Note: the PDK is modified. The flow below ran on ASAP7 with modified .lib files, in which the cells' delays, pin capacitances and power were randomly rescaled. The results are therefore not those of the original ASAP7. The other PDK files (.lef, .gds, wire RC) are unchanged.

[src/rtl/tetris_move_arbiter.sv]
// Move arbiter: turns button levels, frame ticks and gravity into one
// command at a time for the playfield engine over a valid/ready port.
module tetris_move_arbiter #(
    parameter int unsigned DAS_DELAY      = 16,
    parameter int unsigned ARR_PERIOD     = 4,
    parameter int unsigned GRAVITY_PERIOD = 48
) (
    input  logic       clk,
    input  logic       reset,
    input  logic       tick_in,
    input  logic       game_run,
    input  logic       btn_left,
    input  logic       btn_right,
    input  logic       btn_rot,
    input  logic       btn_down,
    input  logic       move_ready,
    output logic       move_valid,
    output logic [2:0] move_cmd
);

    localparam int unsigned CNT_W = 8;
    localparam int unsigned N_REP = 3;   // repeating buttons: left, right, down
    localparam int unsigned N_CMD = 5;   // pending bit c holds command code c+1

    localparam logic [CNT_W-1:0] DAS_8     = CNT_W'(DAS_DELAY);
    localparam logic [CNT_W-1:0] ARR_8     = CNT_W'(ARR_PERIOD);
    localparam logic [CNT_W-1:0] GRAV_LAST = CNT_W'(GRAVITY_PERIOD - 1);

    localparam logic [2:0] CMD_NONE  = 3'd0;
    localparam logic [2:0] CMD_LEFT  = 3'd1;
    localparam logic [2:0] CMD_RIGHT = 3'd2;
    localparam logic [2:0] CMD_ROT   = 3'd3;
    localparam logic [2:0] CMD_DOWN  = 3'd4;
    localparam logic [2:0] CMD_GRAV  = 3'd5;

    localparam logic [0:0] ST_IDLE  = 1'b0;
    localparam logic [0:0] ST_OFFER = 1'b1;

    logic [3:0]                   w_btn;        // {down, rot, right, left}
    logic [3:0]                   r_prev;
    logic [3:0]                   w_edge;
    logic                         w_conflict;
    logic [N_REP-1:0]             w_rep_btn;
    logic [N_REP-1:0]             w_rep_frz;
    logic [N_REP-1:0][CNT_W-1:0]  r_hold;
    logic [N_REP-1:0][CNT_W-1:0]  r_rep;
    logic [N_REP-1:0][CNT_W-1:0]  w_hold_nxt;
    logic [N_REP-1:0][CNT_W-1:0]  w_rep_nxt;
    logic [N_REP-1:0]             w_rep_fire;
    logic [CNT_W-1:0]             r_grav;
    logic [CNT_W-1:0]             w_grav_nxt;
    logic                         w_grav_fire;
    logic [N_CMD-1:0]             r_pend;
    logic [N_CMD-1:0]             w_evt;
    logic [N_CMD-1:0]             w_clr;
    logic [N_CMD-1:0]             w_pend_nxt;
    logic                         w_grant;
    logic [2:0]                   w_sel_cmd;
    logic [0:0]                   r_state;
    logic [0:0]                   w_state_nxt;
    logic                         w_valid_nxt;
    logic [2:0]                   w_cmd_nxt;

    assign w_btn      = {btn_down, btn_rot, btn_right, btn_left};
    assign w_edge     = w_btn & ~r_prev;
    assign w_conflict = btn_left & btn_right;
    assign w_rep_btn  = {btn_down, btn_right, btn_left};
    assign w_rep_frz  = {1'b0, w_conflict, w_conflict};

    // Button history for press-edge detection; tracks even while paused
    always_ff @(posedge clk or posedge reset) begin
        if (reset) r_prev <= '0;
        else       r_prev <= w_btn;
    end

    // DAS hold and ARR repeat counters per repeating button
    always_comb begin
        w_hold_nxt = r_hold;
        w_rep_nxt  = r_rep;
        w_rep_fire = '0;
        for (int i = 0; i < N_REP; i++) begin
            if (!w_rep_btn[i]) begin
                w_hold_nxt[i] = '0;
                w_rep_nxt[i]  = '0;
            end else if (tick_in && !w_rep_frz[i]) begin
                if (r_hold[i] != DAS_8) begin
                    w_hold_nxt[i] = r_hold[i] + CNT_W'(1);
                    w_rep_fire[i] = (w_hold_nxt[i] == DAS_8);
                end else begin
                    w_rep_nxt[i] = r_rep[i] + CNT_W'(1);
                    if (w_rep_nxt[i] == ARR_8) begin
                        w_rep_fire[i] = 1'b1;
                        w_rep_nxt[i]  = '0;
                    end
                end
            end
        end
    end

    assign w_grav_fire = tick_in & (r_grav == GRAV_LAST);

    // Gravity counter; a granted soft drop restarts the gravity period
    always_comb begin
        w_grav_nxt = r_grav;
        if (tick_in) w_grav_nxt = w_grav_fire ? '0 : r_grav + CNT_W'(1);
        if (w_clr[3]) w_grav_nxt = '0;
    end

    // Counter registers, all cleared while the game is not running
    always_ff @(posedge clk or posedge reset) begin
        if (reset) begin
            r_hold <= '0;
            r_rep  <= '0;
            r_grav <= '0;
        end else if (!game_run) begin
            r_hold <= '0;
            r_rep  <= '0;
            r_grav <= '0;
        end else begin
            r_hold <= w_hold_nxt;
            r_rep  <= w_rep_nxt;
            r_grav <= w_grav_nxt;
        end
    end

    assign w_evt[0] = (w_edge[0] | w_rep_fire[0]) & ~w_conflict;
    assign w_evt[1] = (w_edge[1] | w_rep_fire[1]) & ~w_conflict;
    assign w_evt[2] = w_edge[2];
    assign w_evt[3] = w_edge[3] | w_rep_fire[2];
    assign w_evt[4] = w_grav_fire;

    assign w_grant = (r_state == ST_OFFER) & move_ready;

    // Clear only the flag of the command being granted
    always_comb begin
        w_clr = '0;
        for (int c = 0; c < N_CMD; c++) begin
            w_clr[c] = w_grant && (move_cmd == 3'(c + 1));
        end
    end

    // New events win over a same-cycle grant clear
    assign w_pend_nxt = (r_pend & ~w_clr) | w_evt;

    // Pending flags
    always_ff @(posedge clk or posedge reset) begin
        if (reset)          r_pend <= '0;
        else if (!game_run) r_pend <= '0;
        else                r_pend <= w_pend_nxt;
    end

    // Fixed priority: GRAV, ROT, LEFT, RIGHT, DOWN
    always_comb begin
        w_sel_cmd = CMD_NONE;
        if      (r_pend[4]) w_sel_cmd = CMD_GRAV;
        else if (r_pend[2]) w_sel_cmd = CMD_ROT;
        else if (r_pend[0]) w_sel_cmd = CMD_LEFT;
        else if (r_pend[1]) w_sel_cmd = CMD_RIGHT;
        else if (r_pend[3]) w_sel_cmd = CMD_DOWN;
    end

    // Offer FSM next state and registered outputs
    always_comb begin
        w_state_nxt = r_state;
        w_valid_nxt = move_valid;
        w_cmd_nxt   = move_cmd;
        case (r_state)
            ST_IDLE: begin
                if (|r_pend) begin
                    w_state_nxt = ST_OFFER;
                    w_valid_nxt = 1'b1;
                    w_cmd_nxt   = w_sel_cmd;
                end
            end
            ST_OFFER: begin
                if (move_ready) begin
                    w_state_nxt = ST_IDLE;
                    w_valid_nxt = 1'b0;
                    w_cmd_nxt   = CMD_NONE;
                end
            end
            default: begin
                w_state_nxt = ST_IDLE;
                w_valid_nxt = 1'b0;
                w_cmd_nxt   = CMD_NONE;
            end
        endcase
        if (!game_run) begin
            w_state_nxt = ST_IDLE;
            w_valid_nxt = 1'b0;
            w_cmd_nxt   = CMD_NONE;
        end
    end

    // Offer FSM state and output registers
    always_ff @(posedge clk or posedge reset) begin
        if (reset) begin
            r_state    <= ST_IDLE;
            move_valid <= 1'b0;
            move_cmd   <= CMD_NONE;
        end else begin
            r_state    <= w_state_nxt;
            move_valid <= w_valid_nxt;
            move_cmd   <= w_cmd_nxt;
        end
    end

endmodule

[config.mk]
export PLATFORM = asap7
export DESIGN_NAME = tetris_move_arbiter
export DESIGN_NICKNAME = d
export VERILOG_FILES = /design/src/rtl/tetris_move_arbiter.sv
export SDC_FILE = /design/constraint.sdc
export NUM_CORES = 1
export LEC_CHECK = 0
export BUFFER_PORTS_ARGS = -buffer_cell BUFx2_ASAP7_75t_R
export CAP_MARGIN = 0
export CORE_MARGIN = 3
export CORE_UTILIZATION = 25
export CORNER = TC
export DETAILED_ROUTE_END_ITERATION = 7
export PLACE_DENSITY = 0.46
export REMOVE_ABC_BUFFERS = 1
export SYNTH_ARGS = -nofsm -noshare
export SYNTH_HDL_FRONTEND = slang
export SYNTH_SLANG_ARGS = --single-unit
export TC_NLDM_LIB_FILES = /design/modified/asap7sc7p5t_AO_RVT_TT_nldm_211120.lib /design/modified/asap7sc7p5t_INVBUF_RVT_TT_nldm_220122.lib /design/modified/asap7sc7p5t_OA_RVT_TT_nldm_211120.lib /design/modified/asap7sc7p5t_SIMPLE_RVT_TT_nldm_211120.lib /design/modified/asap7sc7p5t_SEQ_RVT_TT_nldm_220123.lib
export TNS_END_PERCENT = 10
[constraint.sdc]
# times in ps, capacitances in fF
create_clock -name clk -period 498 [get_ports clk]
set_input_delay 99.6 -clock clk [delete_from_list [all_inputs] [get_ports clk]]
set_output_delay 99.6 -clock clk [all_outputs]
set_load 3 [all_outputs]
[asap7_excerpts/config.mk]
# Some lines of asap7/config.mk
# A value set with ?= is a default, which the design's own settings replace.
export DONT_USE_CELLS          = *x1p*_ASAP7* *xp*_ASAP7*
export DONT_USE_CELLS          += SDF* ICG*
export PLACE_DENSITY ?= 0.60
export MIN_ROUTING_LAYER       ?= M2
export MIN_CLK_ROUTING_LAYER   ?= M4
export MAX_ROUTING_LAYER       ?= M7
[asap7_excerpts/tech.lef]
# Some lines of asap7/lef/asap7_tech_1x_201209.lef
LAYER M1
  TYPE ROUTING ;
  DIRECTION VERTICAL ;
  PITCH 0.036 ;
  WIDTH 0.018 ;
END M1
LAYER M2
  TYPE ROUTING ;
  DIRECTION HORIZONTAL ;
  WIDTH 0.018 ;
  PITCH 0.045 0.036 ;
END M2
LAYER M3
  TYPE ROUTING ;
  DIRECTION VERTICAL ;
  PITCH 0.036 ;
  WIDTH 0.018 ;
END M3
LAYER M4
  TYPE ROUTING ;
  DIRECTION HORIZONTAL ;
  PITCH 0.048 ;
  WIDTH 0.024 ;
END M4
LAYER M5
  TYPE ROUTING ;
  DIRECTION VERTICAL ;
  PITCH 0.048 ;
  WIDTH 0.024 ;
END M5
LAYER M6
  TYPE ROUTING ;
  DIRECTION HORIZONTAL ;
  PITCH 0.064 ;
  WIDTH 0.032 ;
END M6
LAYER M7
  TYPE ROUTING ;
  DIRECTION VERTICAL ;
  PITCH 0.064 ;
  WIDTH 0.032 ;
  TYPE ROUTING ;
  DIRECTION VERTICAL ;
END M7
# Some lines of asap7/lef/asap7sc7p5t_28_R_1x_220121a.lef
SITE asap7sc7p5t
  CLASS CORE ;
  SIZE 0.054 BY 0.270 ;
END asap7sc7p5t
[asap7_excerpts/setRC.tcl]
# Some lines of asap7/setRC.tcl
# kohm/um and fF/um, for estimates until the routed wires are extracted.
set_layer_rc -layer M2 -resistance 4.62311E-02 -capacitance 1.84542E-01
set_layer_rc -layer M3 -resistance 3.63251E-02 -capacitance 1.53955E-01
set_layer_rc -layer M4 -resistance 2.03083E-02 -capacitance 1.89434E-01
set_layer_rc -layer M5 -resistance 1.93005E-02 -capacitance 1.71593E-01
set_layer_rc -layer M6 -resistance 1.18619E-02 -capacitance 1.76146E-01
set_layer_rc -layer M7 -resistance 1.25311E-02 -capacitance 1.47030E-01
set_wire_rc -signal -resistance 3.23151E-02 -capacitance 1.73323E-01
set_wire_rc -clock -resistance 5.13971E-02 -capacitance 1.44549E-01
[asap7_excerpts/modified/cells.lib]
/* Modified .lib (not the original ASAP7 values) */
/* Excerpt of the modified library that the flow read. It holds, for a selection of cell families,
   the type with the most total area after synthesis of run 1. Some cells of the worst setup path
   after layout of run 1 are included. Delay tables are given for some arcs of that path, cut to the
   rows and columns near its slews and loads. Of an arc's conditions, only those that set its delay
   on the path are kept. Further tables are examples, with their first few index points only. Units
   and nominal conditions, the same in each file, are given once. Everything else is left out. */
/* /design/modified/asap7sc7p5t_AO_RVT_TT_nldm_211120.lib (modified) */
library (asap7sc7p5t_AO_RVT_TT_nldm_211120) {
  delay_model : table_lookup;
  capacitive_load_unit (1,ff);
  leakage_power_unit : "1pW";
  time_unit : "1ps";
  voltage_unit : "1V";
  nom_voltage : 0.7;
  lu_table_template (delay_template_7x7_x1) {
    variable_1 : input_net_transition;
    variable_2 : total_output_net_capacitance;
  }
  cell (AO21x1_ASAP7_75t_R) {
    area : 0.08748;
    leakage_power () {
      value : 47.3199;
    }
    pin (Y) {
      direction : output;
      function : "(A1 * A2) + (B)";
      timing () {
        related_pin : "A1";
        timing_sense : positive_unate;
        timing_type : combinational;
        cell_rise (delay_template_7x7_x1) {
          index_1 ("5, 10, 20");
          index_2 ("0.72, 1.44, 2.88");
          values ( \
            "16.1554, 19.3262, 25.0881", \
            "17.2288, 20.3982, 26.1547", \
            "19.2007, 22.3734, 28.1416" \
          );
        }
      }
    }
    pin (A1) {
      direction : input;
      capacitance : 0.583826;
    }
    pin (A2) {
      direction : input;
      capacitance : 0.598521;
    }
    pin (B) {
      direction : input;
      capacitance : 0.599274;
    }
  }
}
/* /design/modified/asap7sc7p5t_INVBUF_RVT_TT_nldm_220122.lib (modified) */
library (asap7sc7p5t_INVBUF_RVT_TT_nldm_211120) {
  lu_table_template (delay_template_7x7_x1) {
    variable_1 : input_net_transition;
    variable_2 : total_output_net_capacitance;
  }
  cell (BUFx2_ASAP7_75t_R) {
    area : 0.0729;
    leakage_power () {
      value : 76.3986;
    }
    pin (Y) {
      direction : output;
      function : "A";
      timing () {
        related_pin : "A";
        timing_sense : positive_unate;
        timing_type : combinational;
        cell_rise (delay_template_7x7_x1) {
          index_1 ("5, 10, 20");
          index_2 ("1.44, 2.88");
          values ( \
            "21.938, 26.2332", \
            "24.2409, 28.4458", \
            "28.4259, 32.6592" \
          );
        }
      }
    }
    pin (A) {
      direction : input;
      capacitance : 0.523593;
    }
  }
  cell (INVx1_ASAP7_75t_R) {
    area : 0.04374;
    leakage_power () {
      value : 30.6953;
    }
    pin (Y) {
      direction : output;
      function : "!A";
      timing () {
        related_pin : "A";
        timing_sense : negative_unate;
        timing_type : combinational;
        cell_rise (delay_template_7x7_x1) {
          index_1 ("5, 10, 20");
          index_2 ("0.72, 1.44, 2.88");
          values ( \
            "6.90715, 9.84125, 15.5755", \
            "8.69936, 11.6159, 17.3129", \
            "11.5932, 15.2686, 21.1646" \
          );
        }
      }
    }
    pin (A) {
      direction : input;
      capacitance : 0.551736;
    }
  }
}
/* /design/modified/asap7sc7p5t_OA_RVT_TT_nldm_211120.lib (modified) */
library (asap7sc7p5t_OA_RVT_TT_nldm_211120) {
  lu_table_template (delay_template_7x7_x1) {
    variable_1 : input_net_transition;
    variable_2 : total_output_net_capacitance;
  }
  cell (OAI21x1_ASAP7_75t_R) {
    area : 0.11664;
    leakage_power () {
      value : 74.2451;
    }
    pin (Y) {
      direction : output;
      function : "(!A1 * !A2) + (!B)";
      timing () {
        related_pin : "A1";
        timing_sense : negative_unate;
        timing_type : combinational;
        cell_rise (delay_template_7x7_x1) {
          index_1 ("5, 10, 20");
          index_2 ("0.72, 1.44, 2.88");
          values ( \
            "14.4642, 18.454, 26.3721", \
            "16.588, 20.6178, 28.5859", \
            "20.9933, 25.2322, 33.228" \
          );
        }
      }
    }
    pin (A1) {
      direction : input;
      capacitance : 1.3905;
    }
    pin (A2) {
      direction : input;
      capacitance : 1.19062;
    }
    pin (B) {
      direction : input;
      capacitance : 1.56336;
    }
  }
}
/* /design/modified/asap7sc7p5t_SIMPLE_RVT_TT_nldm_211120.lib (modified) */
library (asap7sc7p5t_SIMPLE_RVT_TT_nldm_211120) {
  lu_table_template (delay_template_7x7_x1) {
    variable_1 : input_net_transition;
    variable_2 : total_output_net_capacitance;
  }
  power_lut_template (power_template_7x7_x1) {
    variable_1 : input_transition_time;
    variable_2 : total_output_net_capacitance;
  }
  cell (AND2x2_ASAP7_75t_R) {
    area : 0.08748;
    leakage_power () {
      value : 92.8673;
    }
    pin (Y) {
      direction : output;
      function : "(A * B)";
      internal_power () {
        related_pin : "B";
        rise_power (power_template_7x7_x1) {
          index_1 ("5, 10, 20");
          index_2 ("1.44, 2.88, 5.76");
          values ( \
            "0.218871, 0.22878, 0.238926", \
            "0.214644, 0.224444, 0.234822", \
            "0.207029, 0.212716, 0.221767" \
          );
        }
      }
    }
    pin (A) {
      direction : input;
      capacitance : 0.439827;
    }
    pin (B) {
      direction : input;
      capacitance : 0.478953;
    }
  }
  cell (AND2x4_ASAP7_75t_R) {
    area : 0.1458;
    pin (Y) {
      direction : output;
      function : "(A * B)";
      timing () {
        related_pin : "B";
        timing_sense : positive_unate;
        timing_type : combinational;
        cell_rise (delay_template_7x7_x1) {
          index_1 ("5, 10");
          index_2 ("2.88, 5.76");
          values ( \
            "20.1696, 24.0497", \
            "21.7932, 25.6598" \
          );
        }
      }
    }
    pin (A) {
      direction : input;
      capacitance : 0.930766;
    }
    pin (B) {
      direction : input;
      capacitance : 0.897639;
    }
  }
  cell (NAND2x1_ASAP7_75t_R) {
    area : 0.08748;
    leakage_power () {
      value : 62.0401;
    }
    pin (Y) {
      direction : output;
      function : "(!A) + (!B)";
      timing () {
        related_pin : "A";
        timing_sense : negative_unate;
        timing_type : combinational;
        cell_rise (delay_template_7x7_x1) {
          index_1 ("5, 10, 20");
          index_2 ("0.72, 1.44, 2.88");
          values ( \
            "10.7922, 13.875, 19.8877", \
            "12.5762, 15.7602, 21.7528", \
            "16.3807, 19.5047, 25.5716" \
          );
        }
      }
    }
    pin (A) {
      direction : input;
      capacitance : 0.940674;
    }
    pin (B) {
      direction : input;
      capacitance : 0.940814;
    }
  }
  cell (NOR2x1_ASAP7_75t_R) {
    area : 0.08748;
    leakage_power () {
      value : 51.6996;
    }
    pin (Y) {
      direction : output;
      function : "(!A * !B)";
      timing () {
        related_pin : "A";
        timing_sense : negative_unate;
        timing_type : combinational;
        cell_rise (delay_template_7x7_x1) {
          index_1 ("5, 10, 20");
          index_2 ("0.72, 1.44, 2.88");
          values ( \
            "9.21118, 11.9957, 17.4812", \
            "10.7035, 13.51, 19.024", \
            "13.0728, 16.1957, 21.7393" \
          );
        }
      }
    }
    pin (A) {
      direction : input;
      capacitance : 0.821115;
    }
    pin (B) {
      direction : input;
      capacitance : 0.834088;
    }
  }
  cell (OR2x2_ASAP7_75t_R) {
    area : 0.08748;
    pin (Y) {
      direction : output;
      function : "(A) + (B)";
      timing () {
        related_pin : "A";
        timing_sense : positive_unate;
        timing_type : combinational;
        cell_fall (delay_template_7x7_x1) {
          index_1 ("40, 80, 160");
          index_2 ("1.44, 2.88, 5.76");
          values ( \
            "45.0028, 49.8737, 57.9796", \
            "54.6059, 59.7647, 68.1092", \
            "67.7484, 73.2977, 82.1404" \
          );
        }
      }
    }
    pin (A) {
      direction : input;
      capacitance : 0.425642;
    }
    pin (B) {
      direction : input;
      capacitance : 0.437442;
    }
  }
  cell (OR5x1_ASAP7_75t_R) {
    area : 0.11664;
    leakage_power () {
      value : 35.3382;
    }
    pin (Y) {
      direction : output;
      function : "(A) + (B) + (C) + (D) + (E)";
    }
    pin (A) {
      direction : input;
      capacitance : 0.433995;
    }
    pin (B) {
      direction : input;
      capacitance : 0.39452;
    }
    pin (C) {
      direction : input;
      capacitance : 0.393125;
    }
    pin (D) {
      direction : input;
      capacitance : 0.393654;
    }
    pin (E) {
      direction : input;
      capacitance : 0.424993;
    }
  }
  cell (TIEHIx1_ASAP7_75t_R) {
    area : 0.04374;
    leakage_power () {
      value : 0.333197;
    }
    pin (H) {
      direction : output;
      function : "1";
    }
  }
  cell (XOR2x2_ASAP7_75t_R) {
    area : 0.16038;
    leakage_power () {
      value : 122.04;
    }
    pin (Y) {
      direction : output;
      function : "(A * !B) + (!A * B)";
      timing () {
        related_pin : "B";
        timing_sense : negative_unate;
        timing_type : combinational;
        when : "A";
        cell_rise (delay_template_7x7_x1) {
          index_1 ("10, 20, 40, 80");
          index_2 ("1.44, 2.88");
          values ( \
            "29.8192, 33.117", \
            "32.8333, 36.1307", \
            "37.9457, 41.3003", \
            "45.2414, 48.537" \
          );
        }
      }
      internal_power () {
        related_pin : "B";
        when : "!A";
        rise_power (power_template_7x7_x1) {
          index_1 ("5, 10");
          index_2 ("1.44, 2.88, 5.76");
          values ( \
            "0.215884, 0.222636, 0.231266", \
            "0.212829, 0.219953, 0.228704" \
          );
        }
      }
    }
    pin (A) {
      direction : input;
      capacitance : 0.985296;
    }
    pin (B) {
      direction : input;
      capacitance : 1.04007;
    }
  }
}
/* /design/modified/asap7sc7p5t_SEQ_RVT_TT_nldm_220123.lib (modified) */
library (asap7sc7p5t_SEQ_RVT_TT_nldm_220123) {
  lu_table_template (delay_template_7x7) {
    variable_1 : input_net_transition;
    variable_2 : total_output_net_capacitance;
  }
  power_lut_template (passive_power_template_7x1) {
    variable_1 : input_transition_time;
  }
  cell (DFFASRHQNx1_ASAP7_75t_R) {
    area : 0.37908;
    leakage_power () {
      value : 132.735;
    }
    pin (QN) {
      direction : output;
      function : "IQN";
      timing () {
        related_pin : "CLK";
        timing_sense : non_unate;
        timing_type : rising_edge;
        cell_fall (delay_template_7x7) {
          index_1 ("20, 40");
          index_2 ("2.88, 5.76");
          values ( \
            "103.398, 122.605", \
            "111.503, 130.715" \
          );
        }
      }
    }
    pin (CLK) {
      direction : input;
      capacitance : 0.439754;
      internal_power () {
        when : "(!D * !RESETN * !SETN * !QN)";
        rise_power (passive_power_template_7x1) {
          index_1 ("5, 10");
          values ( \
            "0.272354, 0.26939" \
          );
        }
      }
    }
    pin (D) {
      direction : input;
      capacitance : 0.533595;
    }
    pin (RESETN) {
      direction : input;
      capacitance : 0.7028;
    }
    pin (SETN) {
      direction : input;
      capacitance : 1.02548;
    }
    ff (IQN,IQNN) {
      clear : "!SETN";
      clocked_on : "CLK";
      next_state : "!D";
      preset : "!RESETN";
    }
  }
}
# results with the modified .lib
# Use of the excerpt's cells after synthesis of run 1
# synth_cells_by_type
cell,n,total_area_um2
DFFASRHQNx1,70,26.536
AND2x2,38,3.324
XOR2x2,17,2.726
OAI21x1,16,1.866
NOR2x1,18,1.575
INVx1,33,1.443
OR5x1,12,1.400
NAND2x1,13,1.137
AO21x1,10,0.875
AND2x4,3,0.437
BUFx2,6,0.437
OR2x2,4,0.350
TIEHIx1,1,0.044
types not in the excerpt (21),117,12.874
total,358,55.025

# Cell delays on the worst setup path of the routed design of run 1
# With extracted wires. A load is pins plus wire; the timer also models wire resistance, so a delay can differ from the table's value at that load.
# layout_launch
path_type,register to register
launch_clk_at_ps,82.1
# layout_path_arcs
cell,pins,edges,input_wire_delay_ps,in_slew_ps,load_cap_fF,cell_delay_ps
DFFASRHQNx1,CLK to QN,rise to fall,0.0,26.3,4.85,118.9
OR2x2,A to Y,fall to fall,0.3,76.3,2.15,56.2
OR5x1,E to Y,fall to fall,0.1,21.5,4.32,93.2
OR4x1,D to Y,fall to fall,0.9,62.0,1.69,71.8
XOR2x2,B to Y,fall to rise,0.1,31.0,0.98,34.6
AND2x4,B to Y,rise to rise,0.1,9.8,0.57,18.6
# layout_path_end
arrival_time_ps,476.9
t_required_ps,561.7
setup_slack_ps,84.8

# results with the modified .lib
==> metrics, run 1 <==
min cycle time layout 413.2 ps; Startpoint Class flop; post-CTS setup buffer count 0; Max Cap Viol 0; vias 3,518; Hold Crit Class input pin to flop; layout cell share with drive strength beyond 1 27.74%; Sink Count 70; total grt overflow 0; DRT Wirelength 999 um; Avg Synthesized Cell Area 0.1537 um2; Finished Core Util between 20 and 30%; All-Layer GR Usage 2.877%; RSZ-0062 raised after global routing false; via density per instance approximately 6.3; Synth warnings 1; Critical Path Max Stage Delay 119 ps; Clock Power Share between 40 and 50%; Fin Setup TNS 0 ps; htree depth 3; slowest stage cell on the critical path DFFASRHQNx1; crit share post-route 82.97%; Final Power 240.2 uW; Psw ~81 uW; Clock Tree Root BUFx4; Flop pwr share 43.4%; Final Skew 5.636 ps; Filler cells 989; slew at the pin closest to its max-slew limit 152.8 ps; final non-filler cell total 555; post-route DRC violation count 0; Cells after DPL 540; status completed; FF+latch count, synth 70; highest metal used M5; Detailed Place HPWL 699.3 um; Starting Density 25.51%; switch share 33.51%; global-route wire length before repair 1.616 mm; critical-path cell list OR2x2 > OR5x1 > OR4x1 > XOR2x2 > AND2x4; WL M3 500 um; WP data arrival 477 ps; kind of critical path flop to flop; Die Span X 20.84 um; Die Span Y 20.84 um; PortBufs 12; area delta synth->final 15.34%; async set-reset flop share out of synthesis 100.0%; ANT cells 0; Core Area ~220 um2; die area 434.1 um2; Setup crit end kind flop; GP Congestion 0.5308; worst vdd ir roughly 1.1 mV; number of DRC markers in iteration 0 61; Initial DRT Pass Iterations 3; final hold violation count 0; DR WL/cell 1.800 um; crit-path max FO 5; Finish-stage setup viols 0; Setup WS post-layout 84.80 ps; multi-input logic area 26.13 um2; Comb pwr share around an eighth; FF/Latch Area ~27 um2; post-CTS sizing 0; Top Ports 13; row cnt 54; leak pwr 23.63 nW; WL M2 420 um; Post-layout nets 452; vias in the first global route 3,277; Num CTS Buffers 9; power density over the cells 3785 nW/um2; Final Max Tran Viols 0; largest net degree at the start of global routing 38; Clock Latency Late Sink 84 ps; dpl ws 64.50 ps; Main synth FF type DFFASRHQNx1; WP data required between 500 and 600 ps; Seq/Total Area, Yosys ~48%; post-route ant nets 0; internal power 159.7 uW; number of library cell types mapped by synthesis 34; Rel. slew slack 52.24%; CTS tree built; Max Buffers Root-to-Sink 2; fmax 2420 MHz; hold_buf cts 0; M4 WL 42 um; Syn Inst Count 358; Clk pin slew, worst setup/hold paths 27 ps; Synth Cell Area 55.03 um2
==> state kept, by name, summed over array words and instances, names as in the netlist <==
register	flops
r_pend	5
r_hold	24
r_grav	8
move_valid	1
r_prev	4
r_rep	24
r_state	1
move_cmd	3
==> path summary, 6_finish.rpt <==
check | start | endpoint | slack (ps) | cells past startpoint
min | btn_rot | r_prev[2] | 13 | 1
max | r_hold[0] | r_hold[7] | 85 | 5
max reg2reg | r_hold[0] | r_hold[7] | 85 | 5
min reg2reg | r_prev[2] | r_pend[2] | 94 | 2
min in group asynchronous | reset | r_grav[5] | 31 | 2
max in group asynchronous | reset | r_rep[8] | 338 | 3
==> kinds of logic after synthesis <==
kind of cell,share of synthesized area (%)
flip-flops,48.22
AO/OA/AOI/OAI,11.13
XOR/XNOR,7.870
other,0.07949
buffers and inverters,4.213
AND/OR/NAND/NOR,28.48
==> metal layers <==
metal / vias to the layer above / GRT usage (%)
M7: - / 0
M6: 0 / 0
M5: 0 / 1.297
M4: 21 / 0.8837
M3: 88 / 5.577
M2: 2063 / 6.276
M1: 1346 / -
==> cells in the mapped netlist (4+ instances only) <==
cell	instances	area, um2
AND2x2	38	3.324
AND3x1	27	2.362
AND4x1	15	1.531
AND5x1	5	0.5832
AO21x1	10	0.8748
AOI21x1	5	0.5832
BUFx2	6	0.4374
DFFASRHQNx1	70	26.54
INVx1	33	1.443
NAND2x1	13	1.137
NOR2x1	18	1.575
OA211x2	7	0.8165
OA21x2	11	1.123
OAI21x1	16	1.866
OR2x2	4	0.3499
OR3x1	10	0.8748
OR4x1	8	0.8165
OR5x1	12	1.400
XNOR2x2	10	1.604
XOR2x2	17	2.726
==> area by class of cell <==
| class | instances | share of cell area [%] |
|---|---|---|
| inverters | 34 | 2.389 |
| multi-input cells | 244 | 41.17 |
| clock inverters | 1 | 0.1149 |
| well taps | 108 | 4.962 |
| repair buffers | 14 | 1.746 |
| tie cells | 70 | 4.824 |
| flip-flops and latches | 70 | 41.81 |
| clock buffers | 14 | 2.986 |
==> per-stage QoR <==
step	hold slack, ps	area, um2
after floorplan	84.76	57.23
after global placement	96.95	61.50
after detailed placement	98.62	61.50
after CTS	8.748	63.47
after global routing	4.352	63.47
final	12.86	63.47
==> critical path: cells and delay by family (launching register included) <==
family | cells | cell delay (ps)
simple gates | 4 | 240
flops | 1 | 119
xor+xnor | 1 | 35
==> cells in the final DEF (no fill, tap or decap), types with 2 or more instances in the layout <==
| cell type | instances |
|---|---|
| AND2x2 | 38 |
| AND2x4 | 3 |
| AND3x1 | 27 |
| AND3x2 | 2 |
| AND4x1 | 15 |
| AND5x1 | 5 |
| AO21x1 | 10 |
| AOI21x1 | 5 |
| BUFx10 | 2 |
| BUFx2 | 13 |
| BUFx4 | 9 |
| DFFASRHQNx1 | 70 |
| INVx1 | 32 |
| INVx2 | 2 |
| NAND2x1 | 13 |
| NAND3x1 | 3 |
| NOR2x1 | 18 |
| NOR3x1 | 3 |
| OA211x2 | 7 |
| OA21x2 | 11 |
| OAI21x1 | 16 |
| OAI22x1 | 2 |
| OR2x2 | 4 |
| OR3x1 | 10 |
| OR4x1 | 8 |
| OR5x1 | 12 |
| TIEHIx1 | 70 |
| XNOR2x2 | 10 |
| XOR2x2 | 17 |
==> power by group through the flow <==
stage          combinational (mW)  clock [mW]  sequential (mW)
3_5_place_dp               0.0300           0            0.108
5_1_grt                    0.0321       0.115            0.105
6_report                   0.0298       0.106            0.104
3_3_place_gp               0.0299           0            0.108
4_1_cts                    0.0300       0.110            0.104
2_1_floorplan              0.0234           0            0.107
No activity file was read; power rests on OpenSTA's default activity.
==> inputs of run 2 (changes only) <==
Settings changed: ABC_AREA set to 1, PLACE_DENSITY 0.46 to 0.47.
Clock period 498 ps to 350 ps, I/O delays scaled along.
# results with the modified .lib
==> metrics, run 2 <==
post-route DRC violation count 0; number of library cell types mapped by synthesis 35; crit share post-route 95.11%; Final Power roughly 380 uW; Initial DRT Pass Iterations 3; final instance area 74.98 um2; WP data arrival 263 ps; die area roughly 480 um2; async set-reset flop share out of synthesis 100.0%; total grt overflow 0; Post-layout nets roughly 590; Seq/Total Area, Yosys 41.62%; Clock Tree Root BUFx4; Top Registers r_hold: 24 flops, r_rep: 24 flops, r_grav: 8 flops; CTS tree built; DR WL/cell between 1.5 and 2 um; Synth warnings 1; Top Ports 13; Avg Synthesized Cell Area 0.1380 um2; Synth Cell Area 63.76 um2; htree depth 3; crit-path max FO 4; Setup crit end kind primary output; GP Congestion a little over 0.5; Main synth FF type DFFASRHQNx1; leak pwr roughly 29 nW; total placed instance area just over 70 um2; Sink Count 70; Register-to-Register Path Depth 10; Rel. slew slack 64.61%; Die Span Y 21.97 um; worst vdd ir 1.572 mV; largest net degree at the start of global routing 55; Clock Latency Late Sink 85 ps; number of DRC markers in iteration 0 97; Final Skew 6.443 ps; ANT cells 0; power density over the cells around 5000 nW/um2; Detailed Place HPWL 809.7 um; Syn Inst Count 462; All-Layer GR Usage 2.866%; Starting Density between 20% and 30%; vias in the first global route about 3,800; Filler cells 1,164; FF/Latch Area 26.54 um2; count leader, synth INVx1; WL M2 454 um; Clk pin slew, worst setup/hold paths around 29 ps; M4 WL ~68 um; fmax between 3000 and 4000 MHz; Hold Crit Class input pin to asynchronous set/reset pin; kind of critical path flop to primary output; slew at the pin closest to its max-slew limit 113.3 ps; status completed; multi-input logic area roughly 33 um2; row cnt 58; most frequent cells in the layout 82 x INVx1, 70 x NOR2x1, 70 x DFFASRHQNx1, 70 x TIEHIx1, 30 x AOI21x1; layout cell share with drive strength beyond 1 25.99%; Startpoint Class flop; min cycle time layout ~330 ps; WL M3 about 550 um; WP data required roughly 280 ps; FF+latch count, synth 70; largest area contributor in the netlist DFFASRHQNx1; post-route ant nets 0; largest cells by area after synthesis DFFASRHQNx1 42%, NOR2x1 9.6%, XOR2x2 6.3%; Max Buffers Root-to-Sink 2; global-route wire length before repair 1.821 mm; area delta synth->final 17.61%; PortBufs 12; most common cell after layout, fill and taps aside INVx1; vias 4,057; Core Area ~250 um2; Die Span X 21.97 um; DRT Wirelength 1.085 mm; Finish-stage setup viols 0; top post-synthesis cells by count 84 x INVx1, 70 x DFFASRHQNx1, 70 x NOR2x1, 30 x AOI21x1; via density per instance just under 6; Synth top area share 41.62%; Final Max Tran Viols 0; Max Cap Viol 0; final hold violation count 0; Num CTS Buffers 9
-- run 2: cell count changes after synthesis, moves of 10 or more --
cell,change
AND2x2,-23
AOI21x1,+25
INVx1,+51
INVx2,+10
NAND2x1,+12
NOR2x1,+52
NOR2x2,+10
OAI21x1,-14
OR5x1,-12
XNOR2x2,-10
-- run 2: kinds of logic (layout without fill, tap and decap cells) --
| family | after synthesis | count (layout) | share of synthesized area (%) |
|---|---|---|---|
| simple gates | 188 | 188 | 30.00 |
| buf+inv | 99 | 149 | 7.249 |
| compound gates | 77 | 77 | 14.22 |
| flops | 70 | 70 | 41.62 |
| xor+xnor | 27 | 27 | 6.837 |
| other cells | 1 | 70 | 0.06860 |
-- run 2: layout make-up --
cell class                      instances  share of cell area, %
Timing Repair Buffer                   34                  3.655
Clock buffer                           13                  2.450
Sequential cell                        70                  35.39
Tie cell                               70                  4.083
Clock inverter                          3                 0.2917
Multi-Input combinational cell        292                  43.42
Tap cell                              116                  4.511
Inverter                               99                  6.203
-- run 2: layer usage --
metal | track usage (%) | vias up | part of all wire (%)
M1 | - | 1613 | -
M2 | 6.296 | 2332 | 42
M3 | 5.645 | 92 | 50
M4 | 1.359 | 20 | 6.3
M5 | 0.6294 | 0 | 1.6
M6 | 0 | 0 | 0
M7 | 0 | - | 0
-- run 2: metrics by stage --
stage	TNS, ps	util (%)	std cells	hold WS [ps]	worst slack [ps]
CTS	0	29.95	694	2.707	4.636
global placement	0	28.92	671	77.37	33.11
finish	0	30.06	697	7.956	17.11
floorplan	0	-	531	55.16	29.74
global route	-0.3221	30.06	697	1.149	-0.3221
detailed placement	0	28.92	671	78.00	30.39
-- run 2: where the power goes --
group          internal, mW  total [mW]  switching [mW]
Sequential            0.147       0.152         0.00518
Combinational        0.0220      0.0640          0.0419
Clock                0.0710       0.159          0.0882
Total                 0.240       0.376           0.135
-- run 2: worst paths after layout --
path	startpoint	to	slack (ps)
worst max-delay path	move_cmd[1]	move_cmd[1]	17
worst min-delay path	reset	r_rep[16]	8
worst max register to register	r_state	r_grav[1]	29
worst min register to register	r_rep[12]	r_rep[12]	82
max in group asynchronous	reset	r_prev[0]	228
min in group clk	btn_right	r_prev[1]	9
-- run 2: critical path, stage by stage (launching register included) --
cell and delay [ps]:
DFFASRHQNx1 105, INVx1 32, BUFx2 41
-- run 2: what timing repair did --
| item | 4_1_cts | 5_1_grt |
|---|---|---|
| setup buffers | 0 | 2 |
| resized for setup | 0 | 1 |
| hold endpoints to repair | 20 | 1 |
| endpoints found under the setup margin | 0 | 2 |
| hold buffers | 7 | 1 |
==> inputs of run 3 (changes only) <==
Settings changed: PLACE_DENSITY 0.47 to 0.46.
Clock period 350 ps to 410 ps, I/O delays scaled along.
# results with the modified .lib
==> metrics, run 3 (synthesis gave the netlist of run 2 again) <==
Final Max Tran Viols 0; PortBufs 12; CTS tree built; Clock Power Share 39.4%; All-Layer GR Usage between 2 and 3%; Setup WS post-layout 62.36 ps; WP buf/inv 2; Clk pin slew, worst setup/hold paths 27 ps; Detailed Place HPWL 820.3 um; Setup crit end kind primary output; die area ~480 um2; Finish-stage setup viols 0; critical path's top delay family flip-flops; RSZ-0062 raised after global routing false; min cycle time layout between 300 and 400 ps; Post-layout nets 569; status completed; Register-to-Register Path Depth 9; Top Ports 13; slew at the pin closest to its max-slew limit about 130 ps; crit-path max FO 4; internal power roughly 200 uW; WL M3 541 um; most frequent cells in the layout 83 x INVx1, 70 x NOR2x1, 70 x DFFASRHQNx1, 70 x TIEHIx1, 30 x AOI21x1; r2r endpoint r_hold[23]; vias in the first global route 3,826; via density per instance between 5 and 6; Hold Crit Class input pin to asynchronous set/reset pin; Psw 106.4 uW; fmax 2877 MHz; Die Span Y 21.97 um; Clock Latency Late Sink 83 ps; ANT cells 0; Top Registers r_hold: 24 flops, r_rep: 24 flops, r_grav: 8 flops; vias between 3,000 and 4,000; leak pwr 27.11 nW; reg2reg setup slack 79 ps; WP data arrival 266 ps; GP Congestion 0.5117; post-route DRC violation count 0; number of DRC markers in iteration 0 65; Sink Count 70; WP data required 328 ps; kind of critical path flop to primary output; Fin Setup TNS 0 ps; largest net degree at the start of global routing 29; Max Cap Viol 0; Finished Core Util just under 30%; crit share post-route between 80% and 90%; critical-path cell list INVx1 > BUFx2; worst vdd ir 1.233 mV; area delta synth->final 15.02%; WL M2 between 400 and 500 um; layout cell share with drive strength beyond 1 23.58%; post-CTS sizing 0; Final Skew about 5.7 ps; Final Power 301.5 uW; Min Hold Slack 7.096 ps; final hold violation count 0; row cnt 58; FF-to-FF Start r_hold[22]; slowest stage cell on the critical path DFFASRHQNx1; Num CTS Buffers 9; post-route ant nets 0; Critical Path Max Stage Delay 107 ps; htree depth 3; global-route wire length before repair 1.788 mm; switch share about a third; most common cell after layout, fill and taps aside INVx1; Starting Density 25.56%; dpl ws roughly 73 ps; power density over the cells slightly above 4000 nW/um2; Core Area 249.5 um2; Comb pwr share 17.3%; Clock Tree Root BUFx4; M4 WL roughly 52 um; Max Buffers Root-to-Sink 2; Flop pwr share 43.2%; DR WL/cell 1.585 um; total grt overflow 0; Rel. slew slack about 60%; Initial DRT Pass Iterations 3; Die Span X 21.97 um; DRT Wirelength 1.078 mm; Startpoint Class flop
-- run 3: changes by cell type in the layout (fill, tap and decap cells not counted), sizes merged --
cell and delta:
BUF -14, INV -3
-- run 3: cell type report --
class / instances / area [um2]
flip-flops and latches: 70 / 26.54
multi-input cells: 292 / 32.56
well taps: 116 / 3.383
clock buffers: 15 / 1.764
fillers: 1154 / 176.1
inverters: 99 / 4.636
repair buffers: 18 / 1.400
tie cells: 70 / 3.062
-- run 3: repair_timing --
| action | 4_1_cts | 5_1_grt |
|---|---|---|
| hold buffers | 4 | 0 |
| setup endpoints to repair | 0 | 0 |
| hold endpoints to repair | 4 | 0 |
| setup buffers | 0 | 0 |
-- run 3: power by group through the flow --
stage               Sequential, mW  Combinational (mW)  Clock [mW]
floorplan                    0.134              0.0437           0
global placement             0.135              0.0525           0
detailed placement           0.135              0.0525           0
CTS                          0.130              0.0532       0.124
global route                 0.131              0.0563       0.130
finish                       0.130              0.0523       0.119
-- run 3: worst max-delay path by stage --
stage	from	end	slack, ps	cells after the start
after global routing	move_cmd[1]	move_cmd[1]	44	2
after detailed placement	game_run	r_rep[9]	73	8
after CTS	move_cmd[0]	move_cmd[0]	54	2
after global placement	game_run	r_hold[2]	73	7
final	move_cmd[1]	move_cmd[1]	62	2
after floorplan	r_hold[22]	r_hold[23]	90	9
-- run 3: per-stage QoR --
stage | instance area, um2 | instances
final | 73.34 | 680
after global routing | 73.34 | 680
after CTS | 73.34 | 680
after detailed placement | 71.28 | 661
after global placement | 71.28 | 661
after floorplan | 66.78 | 531
-- run 3: worst reg2reg max path, stage by stage, from the launching register on --
cell and delay (ps):
DFFASRHQNx1 118, INVx3 18, NOR2x2 14, AND3x2 34, AND2x4 23, NOR2x2 20
NAND2x2 27, NOR2x1 18, AND2x4 29, NOR3x2 9
-- run 3: metal layers --
layer / vias to the layer above / track usage [%] / part of all wire (%)
M1: 1578 / - / -
M5: 0 / 0.8992 / 2.1
M3: 96 / 5.681 / 50
M6: 0 / 0 / 0
M7: - / 0 / 0
M2: 2190 / 6.132 / 43
M4: 24 / 0.8715 / 4.8
